`src/rtl/uart_frame_loader_if.sv`:
```
// Receiver-facing byte strobe plus the loader's memory-write and status outputs.
// master: the frame loader itself; slave: the surrounding design.
interface uart_frame_loader_if #(
  parameter int ADDR_W = 8
);
  logic              rx_done_tick;
  logic [7:0]        rx_data;
  logic              mem_we;
  logic [ADDR_W-1:0] mem_addr;
  logic [7:0]        mem_wdata;
  logic [7:0]        cmd;
  logic              frame_done;
  logic              frame_err;
  logic [1:0]        err_code;
  logic              busy;

  modport master (
    input  rx_done_tick, rx_data,
    output mem_we, mem_addr, mem_wdata, cmd, frame_done, frame_err, err_code, busy
  );

  modport slave (
    output rx_done_tick, rx_data,
    input  mem_we, mem_addr, mem_wdata, cmd, frame_done, frame_err, err_code, busy
  );
endinterface

```
`src/rtl/uart_frame_loader.sv`:
```
// Framed-packet parser behind a UART receiver:
// SYNC, CMD, ADDR, LEN, payload[LEN], CHK (XOR of everything after SYNC).
// Payload bytes are streamed straight to memory; an inter-byte timeout
// returns the parser to hunting for SYNC when the line stalls mid-frame.
module uart_frame_loader #(
  parameter logic [7:0] SYNC_BYTE    = 8'hA5,
  parameter int         ADDR_W       = 8,
  parameter int         MAX_LEN      = 64,
  parameter int         TIMEOUT_CLKS = 4000
) (
  input logic               clk,
  input logic               reset,
  uart_frame_loader_if.master bus
);
  localparam logic [2:0] S_SYNC = 3'd0;
  localparam logic [2:0] S_CMD  = 3'd1;
  localparam logic [2:0] S_ADDR = 3'd2;
  localparam logic [2:0] S_LEN  = 3'd3;
  localparam logic [2:0] S_DATA = 3'd4;
  localparam logic [2:0] S_CHK  = 3'd5;

  localparam int              TW       = $clog2(TIMEOUT_CLKS);
  localparam logic [TW-1:0]   TMO_LAST = TW'(TIMEOUT_CLKS - 1);
  localparam logic [7:0]      MAX_L    = 8'(MAX_LEN);

  logic [2:0]        state;
  logic [7:0]        cmd_lat;
  logic [7:0]        csum;
  logic [ADDR_W-1:0] ptr;
  logic [7:0]        remain;
  logic [TW-1:0]     tmo;

  // Frame parser: bytes always take priority over an expiring timeout.
  // busy is kept as a register that mirrors (state != S_SYNC) so every
  // output comes straight from a flop.
  always_ff @(posedge clk or posedge reset) begin
    if (reset) begin
      state          <= S_SYNC;
      cmd_lat        <= '0;
      csum           <= '0;
      ptr            <= '0;
      remain         <= '0;
      tmo            <= '0;
      bus.mem_we     <= 1'b0;
      bus.mem_addr   <= '0;
      bus.mem_wdata  <= '0;
      bus.cmd        <= '0;
      bus.frame_done <= 1'b0;
      bus.frame_err  <= 1'b0;
      bus.err_code   <= '0;
      bus.busy       <= 1'b0;
    end else begin
      bus.mem_we     <= 1'b0;
      bus.frame_done <= 1'b0;
      bus.frame_err  <= 1'b0;
      if (bus.rx_done_tick) begin
        tmo <= '0;
        case (state)
          S_SYNC: begin
            if (bus.rx_data == SYNC_BYTE) begin
              state    <= S_CMD;
              bus.busy <= 1'b1;
              csum     <= '0;
            end
          end
          S_CMD: begin
            cmd_lat <= bus.rx_data;
            csum    <= bus.rx_data;
            state   <= S_ADDR;
          end
          S_ADDR: begin
            ptr   <= bus.rx_data[ADDR_W-1:0];
            csum  <= csum ^ bus.rx_data;
            state <= S_LEN;
          end
          S_LEN: begin
            csum <= csum ^ bus.rx_data;
            if (bus.rx_data > MAX_L) begin
              bus.frame_err <= 1'b1;
              bus.err_code  <= 2'd2;
              state         <= S_SYNC;
              bus.busy      <= 1'b0;
            end else if (bus.rx_data == 8'd0) begin
              state <= S_CHK;
            end else begin
              remain <= bus.rx_data;
              state  <= S_DATA;
            end
          end
          S_DATA: begin
            bus.mem_we    <= 1'b1;
            bus.mem_addr  <= ptr;
            bus.mem_wdata <= bus.rx_data;
            ptr           <= ptr + 1'b1;
            csum          <= csum ^ bus.rx_data;
            remain        <= remain - 8'd1;
            if (remain == 8'd1) state <= S_CHK;
          end
          S_CHK: begin
            if (bus.rx_data == csum) begin
              bus.frame_done <= 1'b1;
              bus.cmd        <= cmd_lat;
            end else begin
              bus.frame_err <= 1'b1;
              bus.err_code  <= 2'd1;
            end
            state    <= S_SYNC;
            bus.busy <= 1'b0;
          end
          default: begin
            state    <= S_SYNC;
            bus.busy <= 1'b0;
          end
        endcase
      end else if (bus.busy) begin
        if (tmo == TMO_LAST) begin
          bus.frame_err <= 1'b1;
          bus.err_code  <= 2'd3;
          state         <= S_SYNC;
          bus.busy      <= 1'b0;
          tmo           <= '0;
        end else begin
          tmo <= tmo + 1'b1;
        end
      end
    end
  end
endmodule
```
`src/flat_wrapper.sv`:
```
// flat-port wrapper written by rule: the top's interface ports become plain ports
module uart_frame_loader_flat 
#(
  parameter logic [7:0] SYNC_BYTE    = 8'hA5,
  parameter int         ADDR_W       = 8,
  parameter int         MAX_LEN      = 64,
  parameter int         TIMEOUT_CLKS = 4000
)
  (clk, reset, bus_rx_done_tick, bus_rx_data, bus_mem_we, bus_mem_addr, bus_mem_wdata, bus_cmd, bus_frame_done, bus_frame_err, bus_err_code, bus_busy);
  uart_frame_loader_if #(.ADDR_W(ADDR_W)) bus_i ();
  input logic clk;
  input logic reset;
  input wire logic [$bits(bus_i.rx_done_tick)-1:0] bus_rx_done_tick;
  input wire logic [$bits(bus_i.rx_data)-1:0] bus_rx_data;
  output wire logic [$bits(bus_i.mem_we)-1:0] bus_mem_we;
  output wire logic [$bits(bus_i.mem_addr)-1:0] bus_mem_addr;
  output wire logic [$bits(bus_i.mem_wdata)-1:0] bus_mem_wdata;
  output wire logic [$bits(bus_i.cmd)-1:0] bus_cmd;
  output wire logic [$bits(bus_i.frame_done)-1:0] bus_frame_done;
  output wire logic [$bits(bus_i.frame_err)-1:0] bus_frame_err;
  output wire logic [$bits(bus_i.err_code)-1:0] bus_err_code;
  output wire logic [$bits(bus_i.busy)-1:0] bus_busy;
  assign bus_i.rx_done_tick = bus_rx_done_tick;
  assign bus_i.rx_data = bus_rx_data;
  assign bus_mem_we = bus_i.mem_we;
  assign bus_mem_addr = bus_i.mem_addr;
  assign bus_mem_wdata = bus_i.mem_wdata;
  assign bus_cmd = bus_i.cmd;
  assign bus_frame_done = bus_i.frame_done;
  assign bus_frame_err = bus_i.frame_err;
  assign bus_err_code = bus_i.err_code;
  assign bus_busy = bus_i.busy;
  uart_frame_loader #(.SYNC_BYTE(SYNC_BYTE), .ADDR_W(ADDR_W), .MAX_LEN(MAX_LEN), .TIMEOUT_CLKS(TIMEOUT_CLKS)) u_core (.clk(clk), .reset(reset), .bus(bus_i));
endmodule
```
`config.mk`:
```
export PLATFORM = asap7
export DESIGN_NAME = uart_frame_loader_flat
export DESIGN_NICKNAME = d
export VERILOG_FILES = /design/src/rtl/uart_frame_loader_if.sv /design/src/rtl/uart_frame_loader.sv /design/src/flat_wrapper.sv
export SDC_FILE = /design/constraint.sdc
export NUM_CORES = 1
export LEC_CHECK = 0
export BUFFER_PORTS_ARGS = -buffer_cell BUFx2_ASAP7_75t_R
export CAP_MARGIN = 30
export CORE_MARGIN = 1
export CORE_UTILIZATION = 35
export CORNER = TC
export DETAILED_ROUTE_END_ITERATION = 6
export GPL_TIMING_DRIVEN = 1
export PLACE_DENSITY = 0.63
export RECOVER_POWER = 50
export SYNTH_ARGS = -nofsm -noshare
export SYNTH_HDL_FRONTEND = slang
export SYNTH_SLANG_ARGS = --single-unit
```
`constraint.sdc`:
```
# times in ps, capacitances in fF
create_clock -name clk -period 331 [get_ports clk]
set_input_delay 16.55 -clock clk [delete_from_list [all_inputs] [get_ports clk]]
set_output_delay 16.55 -clock clk [all_outputs]
set_load 2 [all_outputs]
```
==> results of run 1 <==
[kinds of logic (layout without fill, tap and decap cells)]
logic type | after synthesis | after routing | synth area share (%)
AND/OR/NAND/NOR | 124 | 124 | 17.75
AO/OA/AOI/OAI | 154 | 154 | 25.51
buffers and inverters | 89 | 136 | 9.073
XOR/XNOR | 12 | 12 | 3.091
other | 1 | 77 | 0.06671
flip-flops | 77 | 77 | 44.52
[sequential cells by signal, summed over array words and instances (netlist names), 8 cells and up]
name / cells
u_core.tmo: 12
u_core.bus.cmd: 8
u_core.bus.mem_addr: 8
u_core.bus.mem_wdata: 8
u_core.cmd_lat: 8
u_core.csum: 8
u_core.ptr: 8
u_core.remain: 8
[final cells by class]
type,count,area [sq um],area share [%]
Tap cell,100,2.916,3.910
Clock buffer,11,1.166,1.564
Clock inverter,5,0.4228,0.5670
Tie cell,77,3.368,4.516
Timing Repair Buffer,59,4.432,5.943
Multi-Input combinational cell,290,30.38,40.74
Sequential cell,77,29.19,39.14
Inverter,61,2.697,3.617
[worst max-delay path, cell delays in order (launching register included)]
cell	delay (ps)
DFFASRHQNx1_ASAP7_75t_R	98
AND2x2_ASAP7_75t_R	41
NAND2x1_ASAP7_75t_R	25
OA211x2_ASAP7_75t_R	70
AO21x1_ASAP7_75t_R	30
AO32x1_ASAP7_75t_R	24
[metrics by stage]
stage	total power (W)	hold slack (ps)	setup slack (ps)	util (%)	area (sq um)
after floorplan	0.001013	43.89	43.68	-	68.89
after global placement	0.001080	59.04	33.32	39.47	72.51
after detailed placement	0.001090	59.96	28.00	39.47	72.51
after CTS	0.001260	1.165	25.85	40.65	74.68
after global routing	0.001306	1.528	13.22	40.60	74.58
final	0.001256	2.936	19.73	40.60	74.58
[cell usage in the layout (no fill, tap or decap), types with 12 or more instances in the layout]
cell type / n
OA21x2_ASAP7_75t_R: 46
INVx1_ASAP7_75t_R: 60
NAND2x1_ASAP7_75t_R: 36
AND2x2_ASAP7_75t_R: 14
TIEHIx1_ASAP7_75t_R: 77
BUFx2_ASAP7_75t_R: 51
OAI21x1_ASAP7_75t_R: 21
AND3x1_ASAP7_75t_R: 21
NOR2x1_ASAP7_75t_R: 12
OR3x1_ASAP7_75t_R: 13
DFFASRHQNx1_ASAP7_75t_R: 77
AO21x1_ASAP7_75t_R: 48
[layer usage]
layer	share of wire [%]	wire [um]	vias to the layer above	global-route usage, %
M7	0	0	-	0
M2	39	502	2620	15.08
M3	50	646	233	13.29
M1	-	-	1712	-
M4	9.3	121	24	1.796
M6	0	0	0	0
M5	2.3	30	0	1.717
[power by group through the flow]
stage                     logic (W)  registers (W)  clock network, W
after global routing       0.000651       0.000474          0.000181
after detailed placement   0.000616       0.000474                 0
after global placement     0.000607       0.000473                 0
after CTS                  0.000620       0.000467          0.000174
after floorplan            0.000555       0.000457                 0
final                      0.000618       0.000467          0.000171
[synth_stat cells, types with 5 or more instances]
cell / number / area [sq um]
OR4x1_ASAP7_75t_R: 5 / 0.5103
OAI22x1_ASAP7_75t_R: 5 / 0.7290
OR3x1_ASAP7_75t_R: 13 / 1.137
INVx1_ASAP7_75t_R: 60 / 2.624
BUFx6f_ASAP7_75t_R: 11 / 1.604
OR2x2_ASAP7_75t_R: 6 / 0.5249
DFFASRHQNx1_ASAP7_75t_R: 77 / 29.19
OA21x2_ASAP7_75t_R: 46 / 4.695
NOR2x1_ASAP7_75t_R: 12 / 1.050
BUFx2_ASAP7_75t_R: 13 / 0.9477
XOR2x2_ASAP7_75t_R: 5 / 0.8019
AO22x1_ASAP7_75t_R: 5 / 0.6561
XOR2x1_ASAP7_75t_R: 7 / 1.225
OA211x2_ASAP7_75t_R: 6 / 0.6998
AND4x1_ASAP7_75t_R: 6 / 0.6124
OR5x1_ASAP7_75t_R: 5 / 0.5832
NAND2x1_ASAP7_75t_R: 36 / 3.149
AO21x1_ASAP7_75t_R: 48 / 4.199
AND3x1_ASAP7_75t_R: 21 / 1.837
AO32x1_ASAP7_75t_R: 6 / 0.6998
AND2x2_ASAP7_75t_R: 14 / 1.225
OAI21x1_ASAP7_75t_R: 21 / 2.449
AO221x2_ASAP7_75t_R: 5 / 0.8019
AOI21x1_ASAP7_75t_R: 5 / 0.5832
[path summary, 6_finish.rpt]
check / from / to / slack [ps] / cells past startpoint
max: u_core.state[1] / u_core.csum[2] / 20 / 5
min: bus_rx_done_tick / u_core.bus.frame_err / 3 / 3
max reg2reg: u_core.state[1] / u_core.csum[2] / 20 / 5
min reg2reg: u_core.bus.err_code[1] / u_core.bus.err_code[1] / 58 / 1
max in group asynchronous: reset / u_core.csum[4] / 204 / 4
min in group asynchronous: reset / u_core.bus.mem_addr[1] / 67 / 4
==> implementation parameters, run 1 <==
Parameter                              Value

Outcome
  Run status    complete, but fails checks
  Violated checks    slew limit

Job
  Max-capacitance violation count    0

Place
  Global placer's final weighted congestion    0.5368
  Post-detail-place hpwl    911.2 um
  PortBufs    40
  Number of cells after detailed placement    656

Route
  Post-route antenna net violation count    0
  Via density per instance    6.749
  Starting DRT DRC Count    140
  Wirelength, routed    1301 um
  Wirelength per Cell    1.913 um
  Residual DRC count    0
  First drt pass iteration count    3
  Number of vias after detailed routing    4589

Worst setup path
  Critical path start-end classification    register to register
  Data required, critical path    377 ps
  Critical path arrival    357 ps
  Crit end category    register
  Maximum net fanout on the critical path    16
  Sort of element at the start of the critical path    register

Timing
  Hold Violations, Final    0
  Worst setup skew after layout    5.301 ps
  Number of setup violations in the final report    0
  Final-report max-slew violation count    78
  Worst-margin pin slew    336.0 ps
  Fraction of the cycle the final worst path needs    94.04%
  Final TNS setup    0 ps
  Final Critical Period    311.3 ps
  RSZ-0062 raised after global routing    no
  Peak clock frequency supported by timing    3.213 GHz
  Worst slew margin    -4.995%

GRT
  Maximum number of pins on one net before global-route repair    78
  Overall Global Routing Usage    6.554%
  Vias in the first global route    4305
  First-pass GRT wire length    2097 um
  Sum of overflow across all layers after global routing    0

Finish
  Number of fill cells    900
  Layout area overhead    13.74%
  Diodes inserted    0
  Fraction of final layout cells with drive strength greater than 1    28.79%
  Nets    586
  Post-route non-filler standard cell count    680

Die
  Die span in y    15.69 um
  # IOs    41
  Number of placement rows    50
  Effective utilization at floorplan    35.69%
  Area inside the core boundary    183.7 sq um
  Die footprint    246.1 sq um
  Die X-Extent    15.69 um

Power
  Leak Pwr    48.37 nW
  Clock share of power    13.6%
  Psw    0.0005107 W
  Sequential share of power    37.2%
  Share of total power consumed by net switching    40.66%
  Combinational share of power    49.2%
  Power per standard cell area    16840 nW/um^2
  P_int    0.0007452 W
  Highest ir drop seen on vdd    3.584 mV

CTS
  Maximum level of the CTS H-tree    3
  Clock tree from TritonCTS    built
  Post-CTS Setup Repair Bufs    0
  Clock sinks    77
  Clock buffers created by TritonCTS    9
  Clock root buffer master    BUFx4_ASAP7_75t_R
  Gates resized, CTS repair    0
  Number of buffers inserted by hold repair at cts    8
  Clk pin slew, worst setup/hold paths    26 ps
  Maximum number of buffers from clock root to sink    2
  Clk Latency, worst-skew pair    65 ps

Yosys
  Async set or reset register ratio after synthesis    100.0%
  Instance count of the mapped netlist    457
  Post-synthesis sequential area ratio    44.52%
  Avg Inst Size Synth    0.1435 sq um
  Dominant synthesized flop cell    DFFASRHQNx1_ASAP7_75t_R
  Netlist area before placement    65.57 sq um
  Number of distinct library cells after synthesis    41
  Count of yosys warnings during synthesis    1
  Count of state elements after synthesis    77

Worst hold path
  Worst hold-check path type    input port to register
No activity file was read; power rests on OpenSTA's default activity.
==> run 2, diff against run 1 <==
clock period = 350 ps   (was 331 ps; I/O delays follow)
==> run 2 against run 1 <==
Net effect:
- the flow still finishes with violations (slew limit)
- combinational power decreased by 4.7%
- worst hold slack improved by 1.2 ps
- critical path depth grew 1
- global-route usage is 0.072 points higher
- sequential power decreased by 5.6%
- via count fell by 0.61%
- clock-buffer cell count unchanged
- clock skew decreased by 1.0 ps
- fmax is 1.6% higher
- clock power barely moved
- cell area increased by 0.14%
- core utilization grew 0.056 points
- critical endpoint is now u_core.ptr[0]
- largest cell class unchanged
- largest power group unchanged
==> implementation parameters, run 2 (synthesis gave the netlist of run 1 again) <==
Parameter                              Value

Timing
  Fraction of the cycle the final worst path needs    87.54% (was 94.04%)
  RSZ-0062 raised after global routing    no (unchanged)
  Worst-margin pin slew    324.1 ps (was 336.0 ps)
  Final-report max-slew violation count    38 (was 78)
  Worst setup skew after layout    4.286 ps (was 5.301 ps)
  Worst slew margin    -1.273% (was -4.995%)
  Number of setup violations in the final report    0 (unchanged)
  Hold Violations, Final    0 (unchanged)
  Final TNS setup    0 ps (unchanged)
  Peak clock frequency supported by timing    3.264 GHz (was 3.213 GHz)
  Final Critical Period    306.4 ps (was 311.3 ps)

Route
  First drt pass iteration count    4 (was 3)
  Post-route antenna net violation count    0 (unchanged)
  M2 wire length    506 um (was 502 um)
  Starting DRT DRC Count    203 (was 140)
  Wire length on M3    643 um (was 646 um)
  Residual DRC count    0 (unchanged)
  Number of vias after detailed routing    4561 (was 4589)
  Wirelength, routed    1294 um (was 1301 um)
  M4 WL    110 um (was 121 um)
  Wirelength per Cell    1.906 um (was 1.913 um)
  Via density per instance    6.717 (was 6.749)

Die
  Area inside the core boundary    183.7 sq um (unchanged)
  Die footprint    246.1 sq um (unchanged)
  Number of placement rows    50 (unchanged)
  # IOs    41 (unchanged)
  Die X-Extent    15.69 um (unchanged)
  Die span in y    15.69 um (unchanged)
  Effective utilization at floorplan    35.69% (unchanged)

GRT
  First-pass GRT wire length    2122 um (was 2097 um)
  Maximum number of pins on one net before global-route repair    42 (was 78)
  Vias in the first global route    4294 (was 4305)
  Overall Global Routing Usage    6.625% (was 6.554%)
  Sum of overflow across all layers after global routing    0 (unchanged)

Finish
  Most frequent cells in the layout    DFFASRHQNx1_ASAP7_75t_R, TIEHIx1_ASAP7_75t_R, INVx1_ASAP7_75t_R (unchanged)
  Post-route non-filler standard cell count    679 (was 680)
  Largest register by flop count    u_core.tmo (unchanged)
  Diodes inserted    0 (unchanged)
  Largest register FFs    12 (unchanged)
  Fraction of final layout cells with drive strength greater than 1    28.67% (was 28.79%)
  Nets    586 (unchanged)
  Layout area overhead    13.90% (was 13.74%)

Worst setup path
  Crit end category    register (unchanged)
  WP buf/inv    2 (was 0)
  Crit. Startpoint    u_core.state[2] (was u_core.state[1])
  Startpoint of the worst-slack reg-to-reg timing path    u_core.state[2] (was u_core.state[1])
  Register-to-register setup slack    44 ps (was 20 ps)
  Biggest cell delay along the critical path    92 ps (was 98 ps)
  Critical Path Slowest Stage Cell    DFFASRHQNx1_ASAP7_75t_R (unchanged)
  Worst Reg-to-Reg Cells    6 (was 5)
  Critical path start-end classification    register to register (unchanged)
  Maximum net fanout on the critical path    18 (was 16)
  Endpoint of the worst register-to-register path    u_core.ptr[0] (was u_core.csum[2])
  Delay-heaviest family, CP    compound AO/OA/AOI/OAI gates (unchanged)
  Series of cell instances along the critical path    INVx1 -> BUFx3 -> NAND2x1 -> AOI21x1 -> OA211x2 -> AO21x1 (was AND2x2 -> NAND2x1 -> OA211x2 -> AO21x1 -> AO32x1)
  Sort of element at the start of the critical path    register (unchanged)
  Critical path arrival    367 ps (was 357 ps)
  Data required, critical path    410 ps (was 377 ps)

CTS
  Post-CTS Setup Repair Bufs    0 (unchanged)
  Clock root buffer master    BUFx4_ASAP7_75t_R (unchanged)
  Clock tree from TritonCTS    built (unchanged)
  Clk Latency, worst-skew pair    64 ps (was 65 ps)
  Clk pin slew, worst setup/hold paths    25 ps (was 26 ps)
  Gates resized, CTS repair    0 (unchanged)
  Clock buffers created by TritonCTS    9 (unchanged)
  Clock sinks    77 (unchanged)
  Maximum level of the CTS H-tree    3 (unchanged)
  Maximum number of buffers from clock root to sink    2 (unchanged)
  Number of buffers inserted by hold repair at cts    8 (unchanged)

Power
  Power per standard cell area    16080 nW/um^2 (was 16840 nW/um^2)
  Highest ir drop seen on vdd    2.955 mV (was 3.584 mV)
  Leak Pwr    48.58 nW (was 48.37 nW)

Worst hold path
  Worst hold path startpoint    bus_rx_done_tick (unchanged)
  Sink of the worst hold path    u_core.bus.err_code[1] (was u_core.bus.frame_err)
  Worst hold-check path type    input port to register (unchanged)
  Number of instances on the worst hold path    3 (unchanged)

Place
  PortBufs    40 (unchanged)
  Post-detail-place hpwl    924.9 um (was 911.2 um)
  Global placer's final weighted congestion    0.5340 (was 0.5368)
  Number of cells after detailed placement    656 (unchanged)

Job
  Max-capacitance violation count    0 (unchanged)

Outcome
  Violated checks    slew limit (unchanged)
  Run status    complete, but fails checks (unchanged)
-- run 2: cell count changes in the layout (fill, tap and decap cells not counted) --
cell	change
INVx6_ASAP7_75t_R	+1
INVx3_ASAP7_75t_R	-1
BUFx10_ASAP7_75t_R	+2
INVx5_ASAP7_75t_R	-1
BUFx8_ASAP7_75t_R	-1
BUFx2_ASAP7_75t_R	-1
-- run 2: area by class of cell --
class                           instances  area [sq um]
Fill cell                             918         109.0
Multi-Input combinational cell        290         30.38
Sequential cell                        77         29.19
Timing Repair Buffer                   59         4.432
Tie cell                               77         3.368
Tap cell                              100         2.916
Inverter                               61         2.697
Clock buffer                           11         1.327
Clock inverter                          4        0.3645
-- run 2: worst max path at each step --
stage / to / depth (start not counted)
final: u_core.ptr[0] / 6
after global routing: u_core.ptr[0] / 6
after CTS: u_core.ptr[0] / 6
after detailed placement: u_core.remain[6] / 6
after global placement: u_core.remain[6] / 6
after floorplan: u_core.tmo[11] / 5
-- run 2: metrics by stage --
stage / utilization (%) / hold slack (ps) / setup slack, ps / cell area, sq um / power [W]
after global routing: 40.65 / 1.342 / 33.00 / 74.68 / 0.001248
after global placement: 39.47 / 58.97 / 52.78 / 72.51 / 0.001023
after detailed placement: 39.47 / 58.55 / 47.17 / 72.51 / 0.001034
final: 40.65 / 4.178 / 43.60 / 74.68 / 0.001201
after CTS: 40.71 / 2.079 / 44.73 / 74.78 / 0.001204
after floorplan: - / 44.84 / 62.68 / 68.89 / 0.0009576
-- run 2: where the power goes --
group	switching, W	internal (W)
Clock	0.0000952	0.0000763
Combinational	0.000310	0.000279
Sequential	0.0000800	0.000361
-- run 2: per-layer routing --
layer  track usage (%)  vias up  part of all wire, %
M1                   -     1711                    -
M2               15.45     2583                   39
M3               13.22      236                   50
M4               1.523       31                  8.5
M5               2.117        0                  2.6
M6                   0        0                    0
M7                   0        -                    0
-- run 2: worst reg2reg max path, stage by stage (launching register included) --
cell and delay, ps:
DFFASRHQNx1_ASAP7_75t_R 92, INVx1_ASAP7_75t_R 33, BUFx3_ASAP7_75t_R 41, NAND2x1_ASAP7_75t_R 27, AOI21x1_ASAP7_75t_R 35, OA211x2_ASAP7_75t_R 52, AO21x1_ASAP7_75t_R 23
==> run 3, diff against run 2 <==
MAX_ROUTING_LAYER = M5   (was not set)
==> run 3 against run 2 <==
Net effect:
- the run now ends clean
- critical path type unchanged
- die area unchanged
- final cell count up 0.15%
- critical path depth down 1
- worst hold slack better by 0.28 ps
- flip-flop and latch count unchanged
- via count down 0.72%
- critical endpoint is now u_core.csum[0]
- routed wire length down 0.70%
- sequential power about the same
==> implementation parameters, run 3 (synthesis gave the netlist of run 1 again) <==
Parameter                              Value

Route
  Via density per instance    6.659 (was 6.717)
  Residual DRC count    0 (unchanged)
  Starting DRT DRC Count    161 (was 203)
  Number of vias after detailed routing    4528 (was 4561)
  Wirelength, routed    1285 um (was 1294 um)
  Wirelength per Cell    1.890 um (was 1.906 um)
  First drt pass iteration count    4 (unchanged)
  Post-route antenna net violation count    0 (unchanged)

Place
  Global placer's final weighted congestion    0.5737 (was 0.5340)
  Worst-case setup slack after placement    45.77 ps (was 47.17 ps)
  Post-detail-place hpwl    911.8 um (was 924.9 um)
  PortBufs    40 (unchanged)
  Placed Instance Area    72.51 sq um (unchanged)

Timing
  Final Critical Period    306.7 ps (was 306.4 ps)
  Number of setup violations in the final report    0 (unchanged)
  Setup slack of the critical path after layout    43.33 ps (was 43.60 ps)
  Final-report max-slew violation count    0 (was 38)
  Worst slew margin    0.09476% (was -1.273%)
  Fraction of the cycle the final worst path needs    87.62% (was 87.54%)
  RSZ-0062 raised after global routing    no (unchanged)
  Peak clock frequency supported by timing    3.261 GHz (was 3.264 GHz)
  Final TNS setup    0 ps (unchanged)
  Worst-margin pin slew    319.7 ps (was 324.1 ps)
  Hold Violations, Final    0 (unchanged)
  Worst setup skew after layout    4.120 ps (was 4.286 ps)

CTS
  Clk Latency, worst-skew pair    64 ps (about the same)
  Clock sinks    77 (unchanged)
  Clock tree from TritonCTS    built (unchanged)
  Clk pin slew, worst setup/hold paths    24 ps (was 25 ps)
  Clock buffers created by TritonCTS    9 (unchanged)
  Maximum number of buffers from clock root to sink    2 (unchanged)
  Post-CTS Setup Repair Bufs    0 (unchanged)
  Clock root buffer master    BUFx4_ASAP7_75t_R (unchanged)
  Maximum level of the CTS H-tree    3 (unchanged)

Worst setup path
  Register-to-register setup slack    43 ps (was 44 ps)
  Endpoint of the worst register-to-register path    u_core.csum[0] (was u_core.ptr[0])
  Series of cell instances along the critical path    AND2x2 -> NAND2x1 -> OA211x2 -> AO21x1 -> AO32x1 (was INVx1 -> BUFx3 -> NAND2x1 -> AOI21x1 -> OA211x2 -> AO21x1)
  Startpoint of the worst-slack reg-to-reg timing path    u_core.state[2] (unchanged)
  Delay-heaviest family, CP    compound AO/OA/AOI/OAI gates (unchanged)
  Sort of element at the start of the critical path    register (unchanged)
  Crit end category    register (unchanged)
  Biggest cell delay along the critical path    92 ps (about the same)
  Critical path start-end classification    register to register (unchanged)
  Critical Path Slowest Stage Cell    DFFASRHQNx1_ASAP7_75t_R (unchanged)
  Maximum net fanout on the critical path    16 (was 18)
  Data required, critical path    396 ps (was 410 ps)
  Worst Reg-to-Reg Cells    5 (was 6)
  Critical path arrival    353 ps (was 367 ps)
  WP buf/inv    0 (was 2)

Power
  Sequential share of power    36.7% (about the same)
  Highest ir drop seen on vdd    3.249 mV (was 2.955 mV)
  P_int    0.0007180 W (was 0.0007158 W)
  Power per standard cell area    16040 nW/um^2 (was 16080 nW/um^2)
  Clock share of power    14.4% (was 14.3%)
  Psw    0.0004809 W (was 0.0004847 W)
  Leak Pwr    48.62 nW (was 48.58 nW)
  Combinational share of power    48.9% (was 49.0%)
  Share of total power consumed by net switching    40.11% (was 40.37%)

Die
  Die span in y    15.69 um (unchanged)
  Die X-Extent    15.69 um (unchanged)
  Area inside the core boundary    183.7 sq um (unchanged)
  Number of placement rows    50 (unchanged)
  Die footprint    246.1 sq um (unchanged)
  # IOs    41 (unchanged)
  Effective utilization at floorplan    35.69% (unchanged)

Finish
  Sequential cell area    29.19 sq um (unchanged)
  Nets    586 (unchanged)
  Largest register FFs    12 (unchanged)
  Fraction of final layout cells with drive strength greater than 1    28.79% (was 28.67%)
  Largest register by flop count    u_core.tmo (unchanged)
  Most frequent cells in the layout    DFFASRHQNx1_ASAP7_75t_R, TIEHIx1_ASAP7_75t_R, INVx1_ASAP7_75t_R (unchanged)
  Combined area of the multi-input logic cells    30.38 sq um (unchanged)
  Number of fill cells    918 (unchanged)
  Diodes inserted    0 (unchanged)
  Layout area overhead    13.99% (was 13.90%)
  Final std cell area, no fill    74.74 sq um (was 74.68 sq um)

Job
  Max-capacitance violation count    0 (unchanged)

Outcome
  Run status    finished, final reports clean (was complete, but fails checks)

Worst hold path
  Sink of the worst hold path    u_core.bus.frame_err (was u_core.bus.err_code[1])
  Number of instances on the worst hold path    3 (unchanged)
  Worst hold path startpoint    bus_rx_done_tick (unchanged)
  Worst hold-check path type    input port to register (unchanged)

GRT
  First-pass GRT wire length    2057 um (was 2122 um)
  Overall Global Routing Usage    8.443% (was 6.625%)
  Maximum number of pins on one net before global-route repair    42 (unchanged)
  Vias in the first global route    4207 (was 4294)
  Sum of overflow across all layers after global routing    0 (unchanged)
-- run 3: through the flow --
stage	total power, W	util (%)	cells	hold WS [ps]
floorplan	0.0009576	-	533	44.84
global placement	0.001023	39.47	656	58.98
detailed placement	0.001032	39.47	656	58.76
CTS	0.001204	40.74	680	1.103
global route	0.001246	40.68	680	1.738
finish	0.001199	40.68	680	4.458
-- run 3: worst max path at each step --
| stage | slack, ps | cells after the start | endpoint | startpoint |
|---|---|---|---|---|
| 6_report | 43 | 5 | u_core.csum[0] | u_core.state[2] |
| 5_1_grt | 28 | 6 | u_core.ptr[0] | u_core.state[2] |
| 4_1_cts | 44 | 6 | u_core.ptr[0] | u_core.state[2] |
| 3_5_place_dp | 46 | 6 | u_core.ptr[0] | u_core.state[2] |
| 3_3_place_gp | 53 | 6 | u_core.remain[6] | u_core.state[0] |
| 2_1_floorplan | 63 | 5 | u_core.tmo[11] | u_core.tmo[0] |
-- run 3: per-layer routing --
metal	track usage, %	routed length [um]	vias to the layer above
M7	-	0	-
M6	-	0	0
M5	2.333	36	0
M4	1.395	113	32
M3	13.09	640	245
M2	14.83	495	2538
M1	-	-	1713
-- run 3: timing repair --
item,CTS,global route
gates resized for setup,0,0
hold buffers,8,0
hold endpoints to repair,53,0
-- run 3: layout make-up --
type,instances,area share [%]
inverter,61,3.609
clock inverter,4,0.4682
sequential,77,39.06
multi-input combinational,290,40.66
clock buffer,12,1.873
timing repair buffer,59,5.931
tap,100,3.902
tie,77,4.506
-- run 3: tightest hold or removal path, stage by stage --
cell and delay [ps]:
BUFx2_ASAP7_75t_R 26, AO21x1_ASAP7_75t_R 30, NAND2x1_ASAP7_75t_R 10
-- run 3: power by group through the flow --
stage                     registers [W]  logic (W)  clock network (W)
after floorplan                0.000432   0.000525                  0
after global placement         0.000446   0.000577                  0
after detailed placement       0.000448   0.000583                  0
after CTS                      0.000441   0.000588           0.000176
after global routing           0.000447   0.000616           0.000184
final                          0.000440   0.000586           0.000173
